===== src/rtl/vid_text_fetch.sv =====
// Text-row fetch engine: reads one 48-cell row from screen RAM (char and
// attribute per cell) through a 3-cycle-latency read port and presents the
// assembled cells on a valid/ready stream through a small FIFO.
module vid_text_fetch #(
  parameter int FIFO_DEPTH = 4
) (
  input  logic       clk,
  input  logic       rst,
  input  logic       start,
  input  logic [4:0] row,
  output logic       busy,
  output logic       done,
  output logic [5:0] vp_x_0,
  output logic [4:0] vp_y_0,
  output logic       vp_sel_0,
  input  logic [7:0] vp_data_3,
  output logic       out_valid,
  input  logic       out_ready,
  output logic [5:0] out_x,
  output logic [7:0] out_char,
  output logic [3:0] out_attr,
  output logic       out_last
);

  localparam int AW     = (FIFO_DEPTH > 1) ? $clog2(FIFO_DEPTH) : 1;
  localparam int CW     = AW + 1;      // holds 0..FIFO_DEPTH
  localparam int SW     = AW + 2;      // holds fifo + in-flight sum
  localparam int STAGES = 2;           // tag pipe index of the returning read

  localparam logic [1:0] S_IDLE  = 2'd0;
  localparam logic [1:0] S_FETCH = 2'd1;
  localparam logic [1:0] S_DRAIN = 2'd2;

  localparam logic [5:0] LAST_COL = 6'd47;

  typedef struct packed {
    logic [5:0] x;
    logic [7:0] ch;
    logic [3:0] attr;
  } cell_t;

  logic [1:0]  state_q, state_d;
  logic [5:0]  col_q, col_d;
  logic        ph_q, ph_d;          // 0: char read next, 1: attr read next
  logic [4:0]  row_q, row_d;
  logic        done_q;

  logic [STAGES:0]      vld_pipe_q;
  logic [STAGES:0]      sel_pipe_q;
  logic [STAGES:0][5:0] x_pipe_q;

  logic [7:0]  hold_q;
  logic [CW-1:0] infl_q;            // cells whose char read is issued but not yet pushed

  cell_t [FIFO_DEPTH-1:0] mem_q;
  logic [AW-1:0] wr_q, rd_q;
  logic [CW-1:0] fcnt_q;

  logic        iss_char, iss_attr, room, push, ret_char, pop;
  logic [SW-1:0] occ_sum;
  cell_t       head, wcell;

  // Space check: never commit a cell that the FIFO could not eventually hold.
  assign occ_sum = SW'(fcnt_q) + SW'(infl_q);
  assign room    = occ_sum < SW'(FIFO_DEPTH);

  assign ret_char = vld_pipe_q[STAGES] & ~sel_pipe_q[STAGES];
  assign push     = vld_pipe_q[STAGES] &  sel_pipe_q[STAGES];
  assign wcell    = '{x: x_pipe_q[STAGES], ch: hold_q, attr: vp_data_3[3:0]};

  assign head      = mem_q[rd_q];
  assign out_valid = fcnt_q != '0;
  assign out_x     = head.x;
  assign out_char  = head.ch;
  assign out_attr  = head.attr;
  assign out_last  = head.x == LAST_COL;
  assign pop       = out_valid & out_ready;

  assign busy   = state_q != S_IDLE;
  assign done   = done_q;
  assign vp_y_0 = (state_q == S_IDLE) ? 5'd0 : row_q;

  // Next-state and read-address generation; a stalled char slot holds the
  // address but is not tagged as an issue.
  always_comb begin
    state_d  = state_q;
    col_d    = col_q;
    ph_d     = ph_q;
    row_d    = row_q;
    vp_x_0   = '0;
    vp_sel_0 = 1'b0;
    iss_char = 1'b0;
    iss_attr = 1'b0;
    case (state_q)
      S_IDLE: begin
        if (start && row <= 5'd27) begin
          state_d = S_FETCH;
          row_d   = row;
          col_d   = '0;
          ph_d    = 1'b0;
        end
      end
      S_FETCH: begin
        vp_x_0   = col_q;
        vp_sel_0 = ph_q;
        if (!ph_q) begin
          if (room) begin
            iss_char = 1'b1;
            ph_d     = 1'b1;
          end
        end else begin
          iss_attr = 1'b1;
          ph_d     = 1'b0;
          if (col_q == LAST_COL) state_d = S_DRAIN;
          else                   col_d   = col_q + 6'd1;
        end
      end
      S_DRAIN: begin
        if (pop && out_last) state_d = S_IDLE;
      end
      default: state_d = S_IDLE;
    endcase
  end

  // Control state, done pulse after the final cell is handed off.
  always_ff @(posedge clk) begin
    if (rst) begin
      state_q <= S_IDLE;
      col_q   <= '0;
      ph_q    <= 1'b0;
      row_q   <= '0;
      done_q  <= 1'b0;
    end else begin
      state_q <= state_d;
      col_q   <= col_d;
      ph_q    <= ph_d;
      row_q   <= row_d;
      done_q  <= (state_q == S_DRAIN) && pop && out_last;
    end
  end

  // Read tag pipeline aligned with RAM latency; clearing it on reset drops
  // any data still returning from an aborted row.
  always_ff @(posedge clk) begin
    if (rst) begin
      vld_pipe_q <= '0;
      sel_pipe_q <= '0;
      x_pipe_q   <= '0;
    end else begin
      vld_pipe_q <= {vld_pipe_q[STAGES-1:0], iss_char | iss_attr};
      sel_pipe_q <= {sel_pipe_q[STAGES-1:0], iss_attr};
      x_pipe_q   <= {x_pipe_q[STAGES-1:0], col_q};
    end
  end

  // Char holding register and in-flight cell count.
  always_ff @(posedge clk) begin
    if (rst) begin
      hold_q <= '0;
      infl_q <= '0;
    end else begin
      if (ret_char) hold_q <= vp_data_3;
      infl_q <= infl_q + CW'(iss_char) - CW'(push);
    end
  end

  // Cell FIFO; simultaneous push and pop is legal at any fill level.
  always_ff @(posedge clk) begin
    if (rst) begin
      mem_q  <= '0;
      wr_q   <= '0;
      rd_q   <= '0;
      fcnt_q <= '0;
    end else begin
      if (push) begin
        mem_q[wr_q] <= wcell;
        wr_q        <= wr_q + AW'(1);
      end
      if (pop) rd_q <= rd_q + AW'(1);
      fcnt_q <= fcnt_q + CW'(push) - CW'(pop);
    end
  end

endmodule


===== config.mk =====
export PLATFORM = asap7
export DESIGN_NAME = vid_text_fetch
export DESIGN_NICKNAME = d
export VERILOG_FILES = /design/src/rtl/vid_text_fetch.sv
export SDC_FILE = /design/constraint.sdc
export NUM_CORES = 1
export LEC_CHECK = 0
export BUFFER_PORTS_ARGS = -buffer_cell BUFx4_ASAP7_75t_R
export CAP_MARGIN = 10
export CORE_MARGIN = 1
export CORE_UTILIZATION = 30
export CORNER = BC
export DETAILED_ROUTE_END_ITERATION = 10
export GPL_TIMING_DRIVEN = 0
export SLEW_MARGIN = 5
export SYNTH_ARGS = -nofsm -noshare
export SYNTH_HDL_FRONTEND = slang
export SYNTH_SLANG_ARGS = --single-unit

===== constraint.sdc =====
# times in ps, capacitances in fF
create_clock -name clk -period 300 [get_ports clk]
set_input_delay 15 -clock clk [delete_from_list [all_inputs] [get_ports clk]]
set_output_delay 15 -clock clk [all_outputs]
set_load 1 [all_outputs]

==> impl_metrics.yaml, run 1 <==
synth:
  syn_inst: 624
  yosys-top-cells-area: "DFFHQNx1, OA211x2, NAND2x1"
  ys_ff_latch: 129
  synth_flop_cell: "DFFHQNx1"
  avgSynthCellArea_um2: 0.136
  synth_cell_types: 36
  yosysTopAreaCell: "DFFHQNx1"
  synth_warnings: 1
  syn_area_um2: 85.0
  synth_fp_nets: 642
  synthArstFlopShare_pct: 0
  yosys.area.top_type_share_pct: 44.3
  synth_seq_area_share_pct: 44.3
finish:
  final_cells: 869
  multi_input_area_um2: 41.3
  layout-drive-gt1-share_pct: 44.8
  ff_latch_area_um2: 37.6
  n_antenna_cell: 0
  fin_util_pct: 36.5
  nets: 750
  area_delta_synth_final_pct: 20.9
  fill_cells: 1309
clock_network:
  clk_latency_ps: 63
  numCtsBuffers: 17
  cts_sinks: 129
  postCtsHoldBufs: 38
  post-cts-setup-buffers: 0
  cts.repair.resized: 0
  cts_tree: "built"
  cts.clk_slew.worst_paths_ps: 12
  clockBufferDepth: 2
  clockRootBuffer: "BUFx4"
  h-tree-depth: 4
timing:
  slew_headroom_pct: 79.7
  report.final.slew_viol_count: 0
  finClkSkew_ps: 4.38
  rsz0062_at_grt: "false"
  fin_tns_setup_ps: 0
  period_share_pct: 94.8
  fmax_mhz: 3520
  hold_viol: 0
  finalSetupViolCount: 0
  tightest_slew_ps: 65.0
  fin_crit_ps: 284
detailed_routing:
  vias_per_cell: 6.83
  wl_m2_um: 795
  route.detailed.drc: 0
  drtIter0Drc: 156
  totalWireLength_um: 1890
  dr_wl_m4_um: 143
  wl_m3_um: 906
  detail-route-antenna-nets: 0
  wl_per_cell_um: 2.17
  firstDrtPassIters: 4
  route.vias.total: 5939
power:
  p_per_area_nw_per_um2: 18600
  ir_worst_vdd_uv: 6150
  p_total_uw: 1910
  leakagePower_uw: 0.0703
setup_path:
  worstPathCellList: "BUFx6f -> BUFx12f -> BUFx2 -> BUFx2 -> NAND2x1 -> OA211x2 -> AO21x1 -> BUFx4"
  critPathMaxStageDelay_ps: 39
  critPathKind: "flip-flop to output pin"
  cp_slowest_cell: "DFFHQNx1"
  worstPathArrival_ps: 269
  crit_path_frequent_cell: "BUFx2"
  required_ps: 285
  crit_path_end_kind: "output pin"
  path_max_fanout: 10
  start_kind: "flip-flop"
flow_run:
  cap_violations: 0
global_route:
  grt_usage_pct: 6.52
  grt_pass1_wl_um: 2870
  grt_pass1_vias: 5342
  grt-ovfl-total: 0
  grt_max_degree: 17
floorplan:
  rows: 62
  die-area_um2: 355
  start_util_pct: 30.2
  die_w_um: 18.8
  fp.dieH_um: 18.8
  coreArea_um2: 281
  ios: 51
worst_hold_path:
  hp-class: "input pin to flip-flop"
placed_design:
  io_buffers: 50
  place_congestion: 0.550
  dp_hpwl_um: 1280
  dpl.cell_count: 798
status:
  status: "finished clean"
cells in the mapped netlist, types with 2 or more instances:
cell,n
OA211x2,105
NOR2x1,40
AND2x4,2
OAI21x1,19
OR5x1,3
BUFx3,2
AOI22x1,2
NAND3x1,4
AND2x2,12
DFFHQNx1,129
OR2x2,22
OA21x2,2
AO21x1,25
AND3x1,12
NAND2x1,111
AO211x2,4
XOR2x2,2
NOR3x1,2
AND5x1,2
AND5x2,2
OR3x1,6
BUFx2,45
OR4x1,4
AO21x2,3
INVx1,47
XNOR2x2,7
registers in the layout, summed over array words and instances (netlist names), 5 cells and up:
register,cells
col_q,6
row_q,5
mem_q,72
x_pipe_q,12
hold_q,8
wcell,6
worst max-delay path, delay by kind of cell, from the launching register on:
kind | cells | cell delay, ps
AO/OA/AOI/OAI | 2 | 44
buffers and inverters | 5 | 111
flip-flops | 1 | 39
AND/OR/NAND/NOR | 1 | 8
stage by stage:
stage	instance area [µm²]	hold WS, ps	worst slack [ps]
after floorplan	85.0	11.5	63.1
after global placement	93.7	31.2	55.3
after detailed placement	93.7	31.0	54.7
after CTS	103	0.698	13.4
after global routing	103	1.23	3.37
final	103	3.80	15.6
cells by family (layout without fill, tap and decap cells):
family | Yosys count | in the layout | synth area share, %
buffers and inverters | 98 | 219 | 7.19
and+or+nand+nor | 223 | 223 | 24.3
DFF | 129 | 129 | 44.3
adders and majority gates | 2 | 2 | 0.395
AOI/OAI and AO/OA | 163 | 163 | 22.1
xor gates and xnor gates | 9 | 9 | 1.70
where the power goes:
group | leakage, µW | total, µW | internal [µW] | switching [µW]
Combinational | 0.0434 | 404 | 194 | 210
Sequential | 0.0212 | 693 | 682 | 11.6
Clock | 0.00564 | 811 | 499 | 312
routing by layer:
layer  track usage, %  vias up  part of all wire [%]
M1                  -     2332                     -
M2               15.2     3264                    42
M3               12.9      301                    48
M4               1.84       42                   7.6
M5               1.82        0                   2.1
M6                  0        0                     0
M7                  0        -                     0
placed cells by master, fill, tap and decap left out, drive strengths merged, types with 12 or more instances in the layout:
cell type,count
OR2,22
AND3,12
OAI21,19
AO21,28
BUF,161
NAND2,111
NOR2,40
OA211,105
DFFHQN,129
INV,57
AND2,14
path summary, 6_finish.rpt:
| path | from | endpoint | slack (ps) | cells past startpoint |
|---|---|---|---|---|
| setup / recovery | rd_q[0] | out_attr[0] | 16 | 8 |
| hold / removal | vp_data_3[7] | hold_q[7] | 4 | 4 |
| setup reg to reg | fcnt_q[1] | fcnt_q[2] | 59 | 9 |
| hold reg to reg | x_pipe_q[0] | x_pipe_q[6] | 30 | 1 |
area by class of cell:
cell class / instances / share of cell area, %
Multi-Input combinational cell: 397 / 40.2
Sequential cell: 129 / 36.6
Timing Repair Buffer: 89 / 7.73
Clock buffer: 22 / 4.85
Buffer: 50 / 3.87
Tap cell: 124 / 3.52
Inverter: 48 / 2.07
Clock inverter: 10 / 1.18
Note: power is estimated with default switching activity, not from simulation.
==> run 2: changes to the inputs <==
--- a/config.mk
+++ b/config.mk
@@ -12,6 +12,7 @@
 export CORNER = BC
 export DETAILED_ROUTE_END_ITERATION = 10
 export GPL_TIMING_DRIVEN = 0
+export PLACE_DENSITY_LB_ADDON = 0.2
 export SLEW_MARGIN = 5
 export SYNTH_ARGS = -nofsm -noshare
 export SYNTH_HDL_FRONTEND = slang
==> impl_metrics.yaml, run 2 (synthesis results as in run 1) <==
finish:
  fill_cells: 1245
  largest_register: "mem_q"
  layout_common_cells: "DFFHQNx1, NAND2x1, OA211x2"
  n_antenna_cell: 0
  largest_reg_flops: 72
  final_common_cell: "DFFHQNx1"
  top_regs: "mem_q: 72 flops, x_pipe_q: 12 flops, hold_q: 8 flops"
  nets: 743
  layout-drive-gt1-share_pct: 44.2
  design_area_um2: 102
  area_delta_synth_final_pct: 20.2
detailed_routing:
  wl_m3_um: 957
  totalWireLength_um: 1960
  route.detailed.drc: 0
  detail-route-antenna-nets: 0
  vias_per_cell: 6.90
  route.vias.total: 5941
  dr_wl_m4_um: 151
  firstDrtPassIters: 3
  wl_per_cell_um: 2.27
  wl_m2_um: 811
  drtIter0Drc: 167
status:
  status: "finished clean"
timing:
  fin_tns_setup_ps: 0
  hold_viol: 0
  period_share_pct: 94.3
  slew_headroom_pct: 81.1
  finalSetupViolCount: 0
  finClkSkew_ps: 3.43
  holdWs_ps: 2.93
  tightest_slew_ps: 60.5
  fmax_mhz: 3530
  report.final.slew_viol_count: 0
  layout_setup_ws_ps: 17.1
  rsz0062_at_grt: "false"
  fin_crit_ps: 283
setup_path:
  r2r-start: "fcnt_q[1]"
  start_kind: "flip-flop"
  ff2ff_path_depth: 9
  worstPathArrival_ps: 268
  critPathKind: "flip-flop to output pin"
  path_max_fanout: 10
  crit_path_end_kind: "output pin"
  regToRegSetupSlack_ps: 58
  rr_endpoint: "fcnt_q[2]"
  required_ps: 285
placed_design:
  placed_area_um2: 93.7
  io_buffers: 50
  dp_hpwl_um: 1350
  dp_slack_ps: 53.0
  place_congestion: 0.557
power:
  p_per_area_nw_per_um2: 18900
  p_total_uw: 1930
  ir_worst_vdd_uv: 4560
  leakagePower_uw: 0.0701
global_route:
  grt_pass1_wl_um: 2970
  use_m2_pct: 15.4
  grt_max_degree: 17
  grt_usage_pct: 6.72
  grt-ovfl-total: 0
  top_usage_layer: "M2"
  use_m4_pct: 2.03
  grt_pass1_vias: 5509
  m3_usage_pct: 13.6
worst_hold_path:
  hold_path_depth: 5
  hp-class: "input pin to flip-flop"
  min_to: "x_pipe_q[4]"
  hold_path_startpoint: "rst"
clock_network:
  cts_sinks: 129
  cts.repair.resized: 0
  postCtsHoldBufs: 31
  numCtsBuffers: 17
  post-cts-setup-buffers: 0
  h-tree-depth: 4
  clockRootBuffer: "BUFx4"
  clockBufferDepth: 2
  cts_tree: "built"
  cts.clk_slew.worst_paths_ps: 11
  clk_latency_ps: 61
floorplan:
  die_w_um: 18.8
  rows: 62
  die-area_um2: 355
  fp.dieH_um: 18.8
  coreArea_um2: 281
  start_util_pct: 30.2
  ios: 51
flow_run:
  cap_violations: 0
run 2: worst max-delay path, cell delays in order, from the launching register on:
cell and delay [ps]:
DFFHQNx1 38, BUFx6f 19, BUFx12f 16, BUFx2 23, BUFx2 34, NAND2x1 8, OA211x2 26, AO21x1 18
BUFx4 19
run 2: power by group:
| part | internal [µW] | total (µW) | switching (µW) |
|---|---|---|---|
| Clock | 555 | 828 | 274 |
| Combinational | 192 | 404 | 212 |
| Sequential | 683 | 694 | 11.6 |
| Total | 1430 | 1930 | 498 |
run 2: worst max path at each step:
stage	depth (start not counted)	slack, ps	end	from
2_1_floorplan	9	63	fcnt_q[2]	fcnt_q[1]
3_3_place_gp	9	56	fcnt_q[2]	fcnt_q[1]
3_5_place_dp	9	53	fcnt_q[2]	fcnt_q[1]
4_1_cts	8	16	out_char[6]	rd_q[0]
5_1_grt	8	7	out_char[6]	rd_q[0]
6_report	8	17	out_char[7]	rd_q[0]
run 2: cell type report:
class / count / area, µm² / share of cell area [%]
Tap cell: 124 / 3.62 / 3.54
Buffer: 50 / 3.98 / 3.90
Clock inverter: 4 / 0.292 / 0.285
Timing Repair Buffer: 82 / 7.44 / 7.28
Inverter: 48 / 2.13 / 2.08
Clock buffer: 27 / 5.83 / 5.71
Multi-Input combinational cell: 397 / 41.3 / 40.4
Sequential cell: 129 / 37.6 / 36.8
run 2: through the flow:
| stage | util [%] | instances |
|---|---|---|
| final | 36.3 | 861 |
| after detailed placement | 33.3 | 798 |
| after floorplan | - | 624 |
| after global routing | 36.3 | 861 |
| after global placement | 33.3 | 798 |
| after CTS | 36.3 | 860 |
run 2: metal layers:
metal	up-vias	part of all wire [%]
M1	2317	-
M2	3253	41
M3	328	49
M4	43	7.7
M5	0	1.7
M6	0	0
M7	-	0
==> run 3: changes to the inputs <==
--- a/config.mk
+++ b/config.mk
@@ -8,7 +8,7 @@
 export BUFFER_PORTS_ARGS = -buffer_cell BUFx4_ASAP7_75t_R
 export CAP_MARGIN = 10
 export CORE_MARGIN = 1
-export CORE_UTILIZATION = 30
+export CORE_UTILIZATION = 47
 export CORNER = BC
 export DETAILED_ROUTE_END_ITERATION = 10
 export GPL_TIMING_DRIVEN = 0
==> impl_metrics.yaml, run 3 (synthesis results as in run 1) <==
setup_path:
  regToRegSetupSlack_ps: 59
  cp-startpoint: "rd_q[0]"
  critPathMaxStageDelay_ps: 38
  r2r-start: "fcnt_q[1]"
  worstPathCellList: "BUFx6f -> BUFx12f -> BUFx2 -> BUFx2 -> NAND2x1 -> OA211x2 -> AO21x1 -> BUFx4"
  worstPathArrival_ps: 268
  path_depth: 8
  required_ps: 285
  path_max_fanout: 10
  rr_endpoint: "fcnt_q[2]"
  crit_path_frequent_cell: "BUFx2"
  start_kind: "flip-flop"
  crit_path_end_kind: "output pin"
  ff2ff_path_depth: 9
  crit_buf_inv: 5
  critPathCapture: "out_char[7]"
  cp_slowest_cell: "DFFHQNx1"
  crit_family: "buffers and inverters"
  critPathKind: "flip-flop to output pin"
power:
  pwr-share-seq_pct: 39.1
  p_int_uw: 1300
  p_per_area_nw_per_um2: 17700
  combinationalPowerShare_pct: 22.6
  power_frac_clock_pct: 38.3
  netSwitchingPower_uw: 475
  leakagePower_uw: 0.0687
  sw_frac_of_total_pct: 26.7
  p_total_uw: 1780
  ir_worst_vdd_uv: 5600
detailed_routing:
  vias_per_cell: 7.05
  wl_m2_um: 683
  drtIter0Drc: 123
  wl_per_cell_um: 2.15
  totalWireLength_um: 1790
  detail-route-antenna-nets: 0
  route.vias.total: 5883
  dr_wl_m4_um: 223
  firstDrtPassIters: 4
  route.detailed.drc: 0
  wl_m3_um: 849
floorplan:
  die-area_um2: 239
  ios: 51
  fp.dieH_um: 15.4
  die_w_um: 15.4
  start_util_pct: 48.0
  rows: 49
  coreArea_um2: 177
clock_network:
  cts.repair.resized: 0
  cts_sinks: 129
  clk_latency_ps: 62
  post-cts-setup-buffers: 0
  clockRootBuffer: "BUFx4"
  cts_tree: "built"
  numCtsBuffers: 17
  h-tree-depth: 4
  cts.clk_slew.worst_paths_ps: 12
  postCtsHoldBufs: 31
  clockBufferDepth: 2
timing:
  fin_crit_ps: 283
  rsz0062_at_grt: "false"
  finClkSkew_ps: 3.54
  report.final.slew_viol_count: 0
  period_share_pct: 94.3
  slew_headroom_pct: 80.8
  holdWs_ps: 2.86
  tightest_slew_ps: 61.3
  fin_tns_setup_ps: 0
  hold_viol: 0
  fmax_mhz: 3540
  layout_setup_ws_ps: 17.2
  finalSetupViolCount: 0
status:
  status: "finished clean"
flow_run:
  cap_violations: 0
finish:
  final_common_cell: "DFFHQNx1"
  largest_reg_flops: 72
  fill_cells: 905
  nets: 742
  design_area_um2: 100
  layout-drive-gt1-share_pct: 44.2
  layout_common_cells: "DFFHQNx1, NAND2x1, OA211x2"
  top_regs: "mem_q: 72 flops, x_pipe_q: 12 flops, hold_q: 8 flops"
  n_antenna_cell: 0
  largest_register: "mem_q"
  area_delta_synth_final_pct: 17.9
placed_design:
  dp_slack_ps: 53.8
  placed_area_um2: 92.9
  place_congestion: 0.549
  io_buffers: 50
  dp_hpwl_um: 1230
worst_hold_path:
  hp-class: "input pin to flip-flop"
global_route:
  grt_pass1_wl_um: 2800
  grt-ovfl-total: 0
  grt_max_degree: 17
  grt_pass1_vias: 5543
  grt_usage_pct: 9.32
-- run 3: cell type report --
| type | instances | area [µm²] | share of cell area [%] |
|---|---|---|---|
| multi-input combinational | 397 | 41.3 | 41.2 |
| sequential | 129 | 37.6 | 37.6 |
| clock buffer | 28 | 4.74 | 4.73 |
| timing repair buffer | 81 | 7.36 | 7.35 |
| buffer | 50 | 3.98 | 3.97 |
| inverter | 48 | 2.13 | 2.13 |
| clock inverter | 3 | 0.219 | 0.218 |
| tap | 98 | 2.86 | 2.85 |
-- run 3: power by group through the flow --
stage	clock [µW]	combinational [µW]	sequential, µW
3_3_place_gp	0	388	714
5_1_grt	707	417	696
2_1_floorplan	0	310	713
4_1_cts	686	402	696
6_report	681	401	695
3_5_place_dp	0	392	715
-- run 3: worst min-delay path by stage --
stage                      start     endpoint  slack [ps]  depth (start not counted)
final                     row[1]     row_q[1]           3                          4
after global routing      row[1]     row_q[1]         0.7                          4
after CTS                 row[1]     row_q[1]           2                          4
after detailed placement     rst  x_pipe_q[4]          31                          2
after global placement       rst  x_pipe_q[4]          31                          2
after floorplan              rst  x_pipe_q[4]          11                          1
-- run 3: per-stage QoR --
step,std cells,utilization (%)
2_1_floorplan,624,-
3_3_place_gp,772,52.5
4_1_cts,834,56.5
6_report,834,56.5
3_5_place_dp,772,52.5
5_1_grt,834,56.5
-- run 3: routing by layer --
| metal | vias to the layer above | GRT usage (%) |
|---|---|---|
| M3 | 391 | 17.9 |
| M2 | 3138 | 21.8 |
| M7 | - | 0 |
| M6 | 0 | 0 |
| M1 | 2315 | - |
| M4 | 37 | 3.59 |
| M5 | 2 | 2.25 |
-- run 3: worst reg2reg max path, stage by stage, from the launching register on --
cell      delay, ps
DFFHQNx1         34
BUFx2            23
NAND3x1          24
AND2x2           26
XNOR2x2          29
OR2x2            18
FAx1             17
XOR2x2           30
XNOR2x2          24
AND2x2           13
